==> config.mk <==
export PLATFORM = asap7
export DESIGN_NAME = ram_burst_sequencer
export DESIGN_NICKNAME = d
export VERILOG_FILES = /design/src/rtl/ram_burst_sequencer.sv
export SDC_FILE = /design/constraint.sdc
export NUM_CORES = 1
export LEC_CHECK = 0
export ABC_CLOCK_PERIOD_IN_PS = 530
export BUFFER_PORTS_ARGS = -buffer_cell BUFx2_ASAP7_75t_R
export CAP_MARGIN = 5
export CORE_ASPECT_RATIO = 2
export CORE_UTILIZATION = 43
export CORNER = WC
export DETAILED_ROUTE_END_ITERATION = 12
export GPL_ROUTABILITY_DRIVEN = 0
export PLACE_DENSITY = 0.83
export SLEW_MARGIN = 20
export SYNTH_ARGS = -nofsm -noshare
export SYNTH_HDL_FRONTEND = slang
export SYNTH_SLANG_ARGS = --single-unit
==> constraint.sdc <==
# times in ps, capacitances in fF
create_clock -name clk -period 530 [get_ports clk]
set_clock_uncertainty 15 [all_clocks]
set_input_delay 53 -clock clk [delete_from_list [all_inputs] [get_ports clk]]
set_output_delay 53 -clock clk [all_outputs]
set_load 3 [all_outputs]
==> src/rtl/ram_burst_sequencer.sv <==
// Turns one granted arbiter request (line burst or single word) into per-word
// accesses on a single-port synchronous RAM, with read-valid/write-req/last strobes.
module ram_burst_sequencer #(
  parameter int DATA_WIDTH = 32,
  parameter int ADDR_WIDTH = 16,
  parameter int BURST_LEN  = 8
) (
  input  logic                  clk,
  input  logic                  rst_n,
  input  logic [31:0]           mem_addr,
  input  logic                  mem_enable,
  input  logic                  mem_rw,
  input  logic                  mem_op_size,
  input  logic [DATA_WIDTH-1:0] mem_write,
  output logic                  mem_write_req,
  output logic [DATA_WIDTH-1:0] mem_read,
  output logic                  mem_read_valid,
  output logic                  mem_last,
  output logic                  busy,
  output logic                  ram_en,
  output logic                  ram_we,
  output logic [ADDR_WIDTH-1:0] ram_addr,
  output logic [DATA_WIDTH-1:0] ram_wdata,
  input  logic [DATA_WIDTH-1:0] ram_rdata
);

  localparam logic MEM_WRITE = 1'b1;
  localparam int   LB        = $clog2(BURST_LEN);
  localparam int   CW        = LB + 1;

  localparam logic [CW-1:0]         LAST_BURST = CW'(BURST_LEN - 1);
  localparam logic [ADDR_WIDTH-1:0] LINE_MASK  = ~ADDR_WIDTH'(BURST_LEN - 1);

  typedef enum logic [2:0] {
    S_IDLE,
    S_READ,
    S_DRAIN,
    S_WRITE,
    S_GAP
  } state_t;

  state_t                r_state;
  logic [CW-1:0]         r_cnt;
  logic [CW-1:0]         r_cnt_max;
  logic [ADDR_WIDTH-1:0] r_base;
  logic                  r_valid;
  logic                  r_rlast;

  logic [ADDR_WIDTH-1:0] w_word_addr;
  logic [ADDR_WIDTH-1:0] w_line_base;
  logic                  w_issue_rd;
  logic                  w_issue_wr;
  logic                  w_cnt_end;
  logic                  w_unused;

  assign w_word_addr = mem_addr[ADDR_WIDTH+1:2];
  assign w_line_base = w_word_addr & LINE_MASK;
  assign w_unused    = ^{mem_addr[31:ADDR_WIDTH+2], mem_addr[1:0]};

  // Dropping mem_enable kills the access in the same cycle, not one later.
  assign w_issue_rd = (r_state == S_READ)  && mem_enable;
  assign w_issue_wr = (r_state == S_WRITE) && mem_enable;
  assign w_cnt_end  = (r_cnt == r_cnt_max);

  assign busy          = (r_state != S_IDLE);
  assign ram_en        = w_issue_rd || w_issue_wr;
  assign ram_we        = w_issue_wr;
  assign ram_addr      = ram_en ? (r_base + ADDR_WIDTH'(r_cnt)) : '0;
  assign ram_wdata     = w_issue_wr ? mem_write : '0;
  assign mem_write_req = w_issue_wr;

  // The RAM output register already carries the word; the strobes are delayed flags.
  assign mem_read_valid = r_valid && mem_enable;
  assign mem_read       = mem_read_valid ? ram_rdata : '0;
  assign mem_last       = (r_rlast && mem_enable) || (w_issue_wr && w_cnt_end);

  always_ff @(posedge clk) begin
    if (!rst_n) begin
      r_state   <= S_IDLE;
      r_cnt     <= '0;
      r_cnt_max <= '0;
      r_base    <= '0;
      r_valid   <= 1'b0;
      r_rlast   <= 1'b0;
    end else begin
      r_valid <= w_issue_rd;
      r_rlast <= w_issue_rd && w_cnt_end;
      unique case (r_state)
        S_IDLE: begin
          r_cnt <= '0;
          if (mem_enable) begin
            r_base    <= mem_op_size ? w_word_addr : w_line_base;
            r_cnt_max <= mem_op_size ? '0 : LAST_BURST;
            r_state   <= (mem_rw == MEM_WRITE) ? S_WRITE : S_READ;
          end
        end
        S_READ: begin
          if (!mem_enable) begin
            r_state <= S_IDLE;
            r_cnt   <= '0;
          end else if (w_cnt_end) begin
            r_state <= S_DRAIN;
            r_cnt   <= '0;
          end else begin
            r_cnt <= r_cnt + CW'(1);
          end
        end
        S_DRAIN: begin
          r_state <= mem_enable ? S_GAP : S_IDLE;
        end
        S_WRITE: begin
          if (!mem_enable) begin
            r_state <= S_IDLE;
            r_cnt   <= '0;
          end else if (w_cnt_end) begin
            r_state <= S_GAP;
            r_cnt   <= '0;
          end else begin
            r_cnt <= r_cnt + CW'(1);
          end
        end
        S_GAP: begin
          // One dead cycle so a request still held from the last transaction is not re-taken.
          r_state <= S_IDLE;
          r_cnt   <= '0;
        end
        default: begin
          r_state <= S_IDLE;
          r_cnt   <= '0;
        end
      endcase
    end
  end

endmodule

# After elaboration in Yosys (flattened, before gate mapping)
# Cells that the tools add are included.
dict set report word_totals {
  register_bits 29
  inputBits 101
  output_inout_bits 86
  elab_cells 44
}
dict set report classes {
  addsub 2
  eq_ne 7
  mux 16
  reduce_logical 13
}
# operator count
set ops {}
lappend ops {{32-bit 2-to-1 mux} 2}
lappend ops {{3-bit 2-to-1 mux} 8}
lappend ops {{16-bit by 4-bit adder with 16-bit output} 1}
lappend ops {{16-bit 2-to-1 mux} 1}
lappend ops {{3-bit one-hot mux with 4 select lines} 1}
lappend ops {{4-bit 2-to-1 mux} 2}
lappend ops {{4-bit one-hot mux with 2 select lines} 1}
lappend ops {{3-bit by 2-bit equality test with 1-bit output, second input constant} 2}
lappend ops {{1-bit logical AND} 6}
lappend ops {{3-bit != test, second input constant} 2}
lappend ops {{4-bit by 1-bit adder with 4-bit output, second input constant} 1}
lappend ops {{4-bit equality test} 1}
lappend ops {{3-bit by 1-bit equality test with 1-bit output, second input constant} 1}
lappend ops {{3-bit logical NOT} 1}
lappend ops {{3-bit AND reduction} 1}
lappend ops {{3-bit nonzero test} 1}
lappend ops {{1-bit logical OR} 2}
lappend ops {{2-bit 2-to-1 mux} 1}
lappend ops {{2-bit != test, second input constant} 1}
lappend ops {{2-bit AND reduction} 1}
lappend ops {{2-bit OR reduction} 1}

# Longest topological paths before layout
# Gate-level depths: netlist of run 1.
dict set report depth {
  depth_word 4
  mapped_depth 9
  ltp_nobuf 6
}

# Worst setup path before layout of run 1
# Ideal clock, no wire load.
dict set report synth_path {
  kind {register to output}
  start {reg r_cnt[0]}
  end {out ram_addr[5]}
  t_arrival_ps 449.2
  required_time_ps 462.0
  path_slack_ps 12.8
  stages_incl_launch_ff 10
  n_path_buf 3
  cell_sequence {DFFHQNx1 -> BUFx2 -> NOR2x1 -> FAx1 -> MAJx2 -> MAJx2 -> BUFx6f -> OAI21x1 -> OA211x2 -> BUFx2}
}
dict set report synth_via {
  elab_chain_cells 2
}
# element line_no
set synth_rtl {}
lappend synth_rtl {{start: declaration} 43} ;# logic [CW-1:0] r_cnt;
lappend synth_rtl {{start signal: assignment} 105} ;# r_cnt <= r_cnt + CW'(1);
lappend synth_rtl {{start signal: assignment} 119} ;# r_cnt <= r_cnt + CW'(1);
lappend synth_rtl {{16-bit by 4-bit adder with 16-bit output} 68} ;# assign ram_addr = ram_en ? (r_base + ADDR_WIDTH'(r_cnt)) : '0;
lappend synth_rtl {{16-bit 2-to-1 mux} 68}
lappend synth_rtl {{end: declaration} 22} ;# output logic [ADDR_WIDTH-1:0] ram_addr,
# Every way passes these cells.

# Worst setup path in the final report of run 1
dict set report layout_path {
  start {reg r_base[0]}
  end {out ram_addr[7]}
}
dict set report layout_via {
  elab_chain_cells 2
}
# element line_no
set layout_rtl {}
lappend layout_rtl {{start: declaration} 45} ;# logic [ADDR_WIDTH-1:0] r_base;
lappend layout_rtl {{start signal: assignment} 92} ;# r_base <= mem_op_size ? w_word_addr : w_line_base;
lappend layout_rtl {{16-bit by 4-bit adder with 16-bit output} 68}
lappend layout_rtl {{16-bit 2-to-1 mux} 68}
# Every way passes these cells.

==> results of run 1 <==
==> kinds of logic (layout without fill, tap and decap cells) <==
kind of cell / after synthesis / in the layout
xor gates and xnor gates: 6 / 6
DFF: 26 / 26
adders and majority gates: 3 / 3
AOI/OAI and AO/OA: 58 / 58
and+or+nand+nor: 129 / 129
buffers and inverters: 63 / 217
==> Yosys cell counts (4+ instances only) <==
library cell,instances,area (um2)
OR3x1,7,0.6124
OR4x1,4,0.4082
BUFx6f,5,0.7290
INVx1,14,0.6124
OA21x2,6,0.6124
BUFx3,10,0.8748
AND2x2,39,3.412
AND3x1,41,3.587
NAND2x1,14,1.225
NOR2x1,6,0.5249
OA211x2,23,2.683
OR5x1,4,0.4666
AO21x1,5,0.4374
DFFHQNx1,26,7.582
AOI21x1,7,0.8165
BUFx2,32,2.333
OAI21x1,11,1.283
==> repair_timing <==
action                     CTS  global route
setup buffers                3             2
resized for setup           29             1
hold buffers                 1             8
pin swaps                    6             2
setup endpoints to repair   12            45
hold endpoints to repair     1             8
==> sequential cells by signal (all words and copies together) (netlist names) <==
register   flops
r_state        3
r_cnt_max      1
r_rlast        1
r_base        16
r_cnt          4
r_valid        1
==> worst paths after layout <==
| check | slack [ps] | to | start |
|---|---|---|---|
| min | 3 | r_base[14]$_SDFFE_PN0P_ | mem_addr[16] |
| min reg2reg | 97 | r_valid$_SDFF_PN0_ | r_state[1]$_SDFFE_PN0P_ |
| max reg2reg | 133 | r_base[14]$_SDFFE_PN0P_ | r_state[0]$_SDFFE_PN0P_ |
| max | -36 | ram_addr[7] | r_base[0]$_SDFFE_PN0P_ |
==> critical path: cells and delay by family, from the launching register on <==
| family | cells | cell delay (ps) |
|---|---|---|
| fa+ha+maj | 3 | 154 |
| flops | 1 | 90 |
| simple gates | 1 | 29 |
| buf+inv | 2 | 70 |
| compound gates | 2 | 72 |
==> through the flow <==
stage               total power, mW  instances  hold WS (ps)  setup slack [ps]
floorplan                   0.09062        285         45.55             12.77
global placement            0.09929        511         86.87             24.35
detailed placement          0.09977        511         86.33             18.95
CTS                          0.1239        519         1.942            -47.17
global route                 0.1283        529        0.4139            -53.17
finish                       0.1243        529         3.216            -36.46
==> area by class of cell <==
cell class	instances	area (um2)	share of cell area, %
Timing Repair Buffer	198	15.45	33.00
Inverter	15	0.6998	1.494
Tap cell	90	2.624	5.604
Multi-Input combinational cell	196	20.05	42.81
Clock buffer	4	0.4228	0.9029
Sequential cell	26	7.582	16.19
==> power breakdown <==
part,total [mW],internal [mW],switching (mW)
clock network,0.0247,0.0107,0.0140
registers,0.0569,0.0515,0.00536
logic,0.0427,0.0222,0.0198
total,0.124,0.0844,0.0391
==> per-layer routing <==
metal | up-vias | track usage [%]
M2 | 1601 | 16.97
M4 | 74 | 3.801
M1 | 1276 | -
M7 | - | 0
M6 | 0 | 0
M3 | 230 | 19.22
M5 | 0 | 4.747
==> flow_summary.json, run 1 <==
{
  "worstPathArrival_ps": 498,
  "layout-drive-gt1-share_pct": 66.06,
  "cts_buffers": 3,
  "drv_slew": 0,
  "finalInstanceArea_um2": 46.83,
  "grt_pass1_wl_um": 1391,
  "m2Wirelength_um": 288,
  "dieWidth_um": 8.133,
  "synth_comb_area_leader": "simple AND/OR/NAND/NOR gates",
  "synthCells": 285,
  "h-tree-depth": 1,
  "top_level_ports": 187,
  "pwr_density_cell_nw_per_um2": 2655,
  "clock_sinks": 26,
  "start_util_pct": 43.64,
  "antenna_cells": 0,
  "synthSimpleGateAreaFrac_pct": 36.86,
  "seq_area_frac_synth_pct": 23.43,
  "finalSetupViolCount": 12,
  "final_common_cell": "BUFx2",
  "synth_area_um2": 32.35,
  "ant_nets": 0,
  "worst_r2r_path_depth": 5,
  "dieArea_um2": 116.0,
  "hold_viol_final": 0,
  "synth_adder_area_share_pct": 1.442,
  "irDropWorstVdd_mv": 0.9375,
  "synth-compound-area-share_pct": 20.68,
  "max-slew-margin-rel_pct": 43.92,
  "io_buffers": 170,
  "hold_depth": 2,
  "clk_latency_ps": 79,
  "yosysUniqueCellTypes": 38,
  "totalWireLength_um": 902,
  "fin_tns_setup_ps": -404.0,
  "clockBufferDepth": 2,
  "dpl_cell_area_um2": 44.38,
  "clock-root-buffer": "BUFx4",
  "drtIter0Drc": 24,
  "m3_length_um": 444,
  "first_pass_iters": 2,
  "n_fill_cell": 420,
  "routedWlPerCell_um": 1.705,
  "grt_pass1_vias": 2917,
  "final.setup.worst_slack_ps": -36.46,
  "vias": 3181,
  "hpwl_um": 747,
  "min_path_type": "input pin to register",
  "violations": "negative setup slack",
  "start_kind": "register",
  "outcome": "finished, violations left",
  "slowest_delay_ps": 90,
  "p_leak_nw": 751.0,
  "grtUsageTotal_pct": 9.196,
  "maxUsedRoutingLayer": "M5",
  "async_flop_share_pct": 0,
  "worstPathRequired_ps": 462,
  "synth-seq-cells": 26,
  "critPathKind": "register to output pin",
  "core_um2": 74.14,
  "placement_rows": 45,
  "maxCapViolCount": 0,
  "yosys_warnings": 1,
  "rsz0062_at_grt": "true",
  "period_share_pct": 106.9,
  "grt_max_degree": 37,
  "cts.clk_slew.worst_paths_ps": 42,
  "synth.avg_cell_area_um2": 0.1135,
  "cts_tree": "done",
  "gr-total-overflow": 0,
  "die_h_um": 14.27,
  "wl_m4_um": 108,
  "route.detailed.drc": 0,
  "max_freq_mhz": 1765,
  "tightest_slew_ps": 179.4,
  "synth.net_count": 387,
  "syn_to_final_growth_pct": 44.75,
  "vias_per_cell": 6.013,
  "period_needed_ps": 566.5,
  "end_kind": "output pin",
  "nNetsFinal": 542,
  "final_cell_mix": "BUFx2, AND3x1, AND2x2, DFFHQNx1, OA211x2",
  "synthXorXnorAreaFrac_pct": 2.974,
  "final_util_pct": 63.17,
  "slowest_stage": "DFFHQNx1",
  "synth_ff_type": "DFFHQNx1",
  "crit_chain": "NOR2x1 -> FAx1 -> MAJx2 -> MAJx2 -> BUFx6f -> OAI21x1 -> OA211x2 -> BUFx6f",
  "path_max_fanout": 7
}
(Power assumes the default switching activity.)
==> inputs of run 2 (changes only) <==
--- a/config.mk
+++ b/config.mk
@@ -9,11 +9,13 @@
 export BUFFER_PORTS_ARGS = -buffer_cell BUFx2_ASAP7_75t_R
 export CAP_MARGIN = 5
 export CORE_ASPECT_RATIO = 2
+export CORE_MARGIN = 1
 export CORE_UTILIZATION = 43
 export CORNER = WC
 export DETAILED_ROUTE_END_ITERATION = 12
 export GPL_ROUTABILITY_DRIVEN = 0
-export PLACE_DENSITY = 0.83
+export PLACE_DENSITY_LB_ADDON = 0.3
+export SKIP_LAST_GASP = 1
 export SLEW_MARGIN = 20
 export SYNTH_ARGS = -nofsm -noshare
 export SYNTH_HDL_FRONTEND = slang
==> run 2 against run 1 <==
- the flow still finishes with violations (negative setup slack)
- sequential power hardly changed
- sequential share of layout area is 0.40 points higher
- wire length is 1.1% higher
- final cell count is 2.1% lower
- flip-flop and latch count stayed put
- critical path depth stayed put
- clock power is 14% lower
- fmax is 1.4% higher
- global-route usage is 0.26 points higher
- worst hold slack worse by 0.092 ps
- register-to-register slack hardly changed
- largest cell class unchanged
==> flow_summary.json, run 2 (synthesis gave the netlist of run 1 again) <==
{
  "drv_slew": 0,
  "cts_tree": "done",
  "grt_pass1_vias": 2893,
  "reg2reg_slack_ps": 134,
  "dpl.cell_count": 509,
  "hold_viol_final": 0,
  "totalWireLength_um": 912,
  "ant_nets": 0,
  "regMostFlops": "r_base",
  "violations": "negative setup slack",
  "max-slew-margin-rel_pct": 43.26,
  "layout-drive-gt1-share_pct": 65.19,
  "die_h_um": 14.27,
  "nNetsFinal": 532,
  "worst_r2r_path_depth": 4,
  "clk_latency_ps": 78,
  "min_path_type": "input pin to register",
  "largest_reg_flops": 16,
  "final_cell_mix": "BUFx2, AND3x1, AND2x2, DFFHQNx1, OA211x2",
  "cts_buffers": 3,
  "dieWidth_um": 8.133,
  "wl_m4_um": 118,
  "max_freq_mhz": 1790,
  "slowest_stage": "DFFHQNx1",
  "crit_chain": "NOR2x1 -> FAx1 -> MAJx2 -> MAJx2 -> BUFx3 -> OAI21x1 -> OA211x2 -> BUFx2",
  "cts.clk_slew.worst_paths_ps": 41,
  "rr_startpoint": "r_state[0]$_SDFFE_PN0P_",
  "io_buffers": 170,
  "route.detailed.drc": 0,
  "h-tree-depth": 1,
  "worst_path_most_repeated_cell": "MAJx2",
  "largestRegisters": "r_base: 16 flops, r_cnt: 4 flops, r_state: 3 flops",
  "routedWlPerCell_um": 1.761,
  "hold_ws_ps": 3.124,
  "clock_sinks": 26,
  "grt_pass1_wl_um": 1417,
  "placement_rows": 45,
  "n_fill_cell": 452,
  "worstPathRequired_ps": 462,
  "antenna_cells": 0,
  "first_pass_iters": 4,
  "p_leak_nw": 723.9,
  "fin_cells": 518,
  "vias_per_cell": 5.898,
  "final_common_cell": "BUFx2",
  "m3_length_um": 460,
  "drtIter0Drc": 56,
  "crit_start": "r_cnt[0]$_SDFFE_PN0N_",
  "grt_max_degree": 37,
  "tightest_slew_ps": 181.6,
  "gr-total-overflow": 0,
  "slowest_delay_ps": 90,
  "period_needed_ps": 558.7,
  "start_util_pct": 43.64,
  "clock-root-buffer": "BUFx4",
  "dieArea_um2": 116.0,
  "worstPathArrival_ps": 491,
  "outcome": "finished, violations left",
  "vias": 3055,
  "core_um2": 74.14,
  "rsz0062_at_grt": "true",
  "r2r_end": "r_base[15]$_SDFFE_PN0P_",
  "end_kind": "output pin",
  "hpwl_um": 754.8,
  "crit_end": "ram_addr[8]",
  "top_level_ports": 187,
  "path_max_fanout": 5,
  "finalSetupViolCount": 12,
  "critPathKind": "register to output pin",
  "clockBufferDepth": 2,
  "m2Wirelength_um": 275,
  "maxCapViolCount": 0,
  "irDropWorstVdd_mv": 0.8608,
  "syn_to_final_growth_pct": 41.23,
  "final.setup.worst_slack_ps": -28.72,
  "grtUsageTotal_pct": 9.453,
  "period_share_pct": 105.4,
  "pwr_density_cell_nw_per_um2": 2627,
  "start_kind": "register"
}
[run 2: cell count changes in the layout (fill, tap and decap cells not counted)]
cell    change
BUFx6f      -4
BUFx2       -6
BUFx4f      -1
[run 2: area by class of cell]
class                   count  area, um2  share of cell area [%]
multi-input cells         196      20.05                   43.87
repair buffers            188      14.43                   31.59
flip-flops and latches     26      7.582                   16.59
well taps                  90      2.624                   5.743
inverters                  15     0.6998                   1.532
clock buffers               3     0.3062                  0.6701
[run 2: what timing repair did]
action,CTS,global route
gates resized for setup,12,8
endpoints found under the setup margin,12,45
pin swaps,4,5
hold buffers,1,0
cloned,0,1
setup buffers,3,1
hold endpoints to repair,1,0
[run 2: worst min path at each step]
stage,slack (ps),to,depth (start not counted),start
final,3,r_base[12]$_SDFFE_PN0P_,2,mem_addr[14]
after detailed placement,87,r_state[1]$_SDFFE_PN0P_,3,mem_rw
after global placement,87,r_state[1]$_SDFFE_PN0P_,3,mem_rw
after floorplan,46,r_valid$_SDFF_PN0_,1,rst_n
after CTS,3,r_base[12]$_SDFFE_PN0P_,2,mem_addr[14]
after global routing,0.4,r_base[12]$_SDFFE_PN0P_,2,mem_addr[14]
[run 2: worst max-delay path, delay by kind of cell (launching register included)]
family | cells | cell delay, ps
DFF | 1 | 90
buffers and inverters | 2 | 77
AOI/OAI and AO/OA | 2 | 71
adders and majority gates | 3 | 144
and+or+nand+nor | 1 | 31
[run 2: stage by stage]
stage / setup slack, ps / area, um2 / setup TNS [ps] / util (%) / total power, mW
final: -28.72 / 45.69 / -269.7 / 61.63 / 0.1201
after global routing: -42.47 / 45.69 / -443.0 / 61.63 / 0.1237
after CTS: -34.17 / 45.30 / -325.1 / 61.10 / 0.1200
after detailed placement: 21.03 / 44.28 / 0 / 59.72 / 0.09966
after global placement: 27.14 / 44.28 / 0 / 59.72 / 0.09927
after floorplan: 12.77 / 32.35 / 0 / - / 0.09062
[run 2: per-layer routing]
layer	track usage [%]	part of all wire, %	vias up
M7	0	0	-
M6	0	0	0
M5	4.211	6.3	0
M4	4.050	13	71
M3	20.61	50	247
M2	16.88	30	1482
M1	-	-	1255
[run 2: report_power, final]
part | internal [mW] | switching, mW
registers | 0.0515 | 0.00560
logic | 0.0214 | 0.0195
clock network | 0.00808 | 0.0133
==> inputs of run 3 (changes only) <==
--- a/config.mk
+++ b/config.mk
@@ -6,7 +6,7 @@
 export NUM_CORES = 1
 export LEC_CHECK = 0
 export ABC_CLOCK_PERIOD_IN_PS = 530
-export BUFFER_PORTS_ARGS = -buffer_cell BUFx2_ASAP7_75t_R
+export BUFFER_PORTS_ARGS = -buffer_cell BUFx3_ASAP7_75t_R
 export CAP_MARGIN = 5
 export CORE_ASPECT_RATIO = 2
 export CORE_MARGIN = 1
@@ -15,7 +15,6 @@
 export DETAILED_ROUTE_END_ITERATION = 12
 export GPL_ROUTABILITY_DRIVEN = 0
 export PLACE_DENSITY_LB_ADDON = 0.3
-export SKIP_LAST_GASP = 1
 export SLEW_MARGIN = 20
 export SYNTH_ARGS = -nofsm -noshare
 export SYNTH_HDL_FRONTEND = slang
==> run 3 against run 2 <==
- the flow still finishes with violations (negative setup slack)
- first-iteration DRC count grew 1.8%
- flip-flop and latch count did not move
- register-to-register slack better by 3 ps
- non-clock buffer count rose by 11
- die area stayed put
- setup slack got worse by 1.7 ps
- core utilization rose by 4.4 points
- critical path type unchanged
- largest power group unchanged
==> flow_summary.json, run 3 (synthesis gave the netlist of run 1 again) <==
{
  "syn_to_final_growth_pct": 51.33,
  "dieWidth_um": 8.133,
  "vias_per_cell": 5.991,
  "wl_m4_um": 125,
  "regMostFlops": "r_base",
  "p_sw_share_pct": 31.13,
  "start_util_pct": 43.64,
  "antenna_cells": 0,
  "io_buffers": 170,
  "pwr_density_cell_nw_per_um2": 2560,
  "multi_input_area_um2": 20.05,
  "regArea_um2": 7.582,
  "period_needed_ps": 560.4,
  "m2Wirelength_um": 281,
  "clk_latency_ps": 79,
  "maxCapViolCount": 0,
  "p_total_mw": 0.1253,
  "irDropWorstVdd_mv": 0.8125,
  "vias": 3169,
  "clock_sinks": 26,
  "routedWlPerCell_um": 1.760,
  "dieArea_um2": 116.0,
  "dpl_cell_area_um2": 46.83,
  "clkPwrFrac_pct": 17.2,
  "totalWireLength_um": 931,
  "cts_tree": "done",
  "outcome": "finished, violations left",
  "dpl.cell_count": 510,
  "crit_start": "r_base[1]$_SDFFE_PN0P_",
  "top_level_ports": 187,
  "hold_ws_ps": 2.902,
  "hpwl_um": 770.5,
  "gr-total-overflow": 0,
  "min_path_type": "input pin to register",
  "h-tree-depth": 1,
  "largest_reg_flops": 16,
  "grt_pass1_wl_um": 1440,
  "drv_slew": 0,
  "finalSetupViolCount": 12,
  "r2r_end": "r_base[15]$_SDFFE_PN0P_",
  "start_kind": "register",
  "hold_depth": 2,
  "period_share_pct": 105.7,
  "reg2reg_slack_ps": 137,
  "worstPathRequired_ps": 462,
  "p_switching_mw": 0.03901,
  "largestRegisters": "r_base: 16 flops, r_cnt: 4 flops, r_state: 3 flops",
  "violations": "negative setup slack",
  "final.setup.worst_slack_ps": -30.40,
  "placement_rows": 45,
  "final_cell_mix": "BUFx3, AND3x1, AND2x2, DFFHQNx1, BUFx2",
  "end_kind": "output pin",
  "nNetsFinal": 543,
  "max_freq_mhz": 1784,
  "drtIter0Drc": 57,
  "cts.clk_slew.worst_paths_ps": 39,
  "p_leak_nw": 862.8,
  "pwr-share-comb_pct": 37.4,
  "rsz0062_at_grt": "true",
  "clockBufferDepth": 2,
  "max-slew-margin-rel_pct": 43.96,
  "grt_max_degree": 37,
  "fin_cells": 529,
  "core_um2": 74.14,
  "m3_length_um": 462,
  "rr_startpoint": "r_state[0]$_SDFFE_PN0P_",
  "p_int_mw": 0.08545,
  "layout-drive-gt1-share_pct": 66.29,
  "path_max_fanout": 6,
  "ant_nets": 0,
  "grtUsageTotal_pct": 9.561,
  "finalInstanceArea_um2": 48.96,
  "clock-root-buffer": "BUFx4",
  "n_fill_cell": 403,
  "final_common_cell": "BUFx3",
  "critPathKind": "register to output pin",
  "grt_pass1_vias": 2945,
  "worst_r2r_path_depth": 4,
  "cts_buffers": 3,
  "die_h_um": 14.27,
  "power_frac_seq_pct": 45.4,
  "crit_end": "ram_addr[13]",
  "worstPathArrival_ps": 492,
  "route.detailed.drc": 0,
  "hold_viol_final": 0,
  "tightest_slew_ps": 179.3,
  "first_pass_iters": 2
}
## run 3: cell types whose count changed in the layout (fill, tap and decap cells not counted)
cell and delta:
INVx2 +1, BUFx6f +2, BUFx2 -149, INVx1 -1
BUFx3 +158
## run 3: repair_timing
action | in CTS | in global routing
setup buffers | 1 | 3
gates cloned | 0 | 1
setup endpoints to repair | 12 | 45
pin swaps | 5 | 5
hold endpoints to repair | 1 | 10
hold buffers | 1 | 10
resized for setup | 9 | 5
## run 3: power groups by stage
stage	Sequential [mW]	Combinational, mW	Clock, mW
2_1_floorplan	0.0580	0.0326	0
3_3_place_gp	0.0586	0.0448	0
3_5_place_dp	0.0587	0.0452	0
4_1_cts	0.0568	0.0458	0.0213
5_1_grt	0.0572	0.0490	0.0230
6_report	0.0569	0.0469	0.0216
## run 3: layout make-up
type                    instances  share of cell area, %
flip-flops and latches         26                  15.49
clock buffers                   3                 0.6254
well taps                      90                  5.360
repair buffers                199                  36.12
inverters                      15                  1.459
multi-input cells             196                  40.95
## run 3: critical path, stage by stage (launching register included)
cell and delay [ps]:
DFFHQNx1 95, INVx2 23, FAx1 44, MAJx2 50, MAJx2 53, BUFx6f 40, OAI21x1 14, OA211x2 62
BUFx6f 30
## run 3: per-layer routing
| metal | track usage, % | vias up | part of all wire (%) |
|---|---|---|---|
| M1 | - | 1277 | - |
| M2 | 17.45 | 1550 | 30 |
| M3 | 20.34 | 262 | 50 |
| M4 | 3.943 | 80 | 13 |
| M5 | 4.675 | 0 | 6.7 |
| M6 | 0 | 0 | 0 |
| M7 | 0 | - | 0 |
## run 3: worst min-delay path by stage
stage | from | slack [ps] | end
6_report | mem_addr[15] | 3 | r_base[13]$_SDFFE_PN0P_
5_1_grt | mem_addr[15] | 0.04 | r_base[13]$_SDFFE_PN0P_
4_1_cts | mem_addr[14] | 2 | r_base[12]$_SDFFE_PN0P_
3_5_place_dp | mem_rw | 85 | r_state[1]$_SDFFE_PN0P_
3_3_place_gp | mem_rw | 85 | r_state[1]$_SDFFE_PN0P_
2_1_floorplan | rst_n | 46 | r_valid$_SDFF_PN0_
## run 3: stage by stage
stage,setup TNS (ps),utilization (%),setup slack (ps)
finish,-315.4,66.04,-30.40
floorplan,0,-,12.77
CTS,-469.1,64.44,-45.28
global placement,0,63.17,30.10
global route,-496.0,66.04,-44.28
detailed placement,0,63.17,26.62
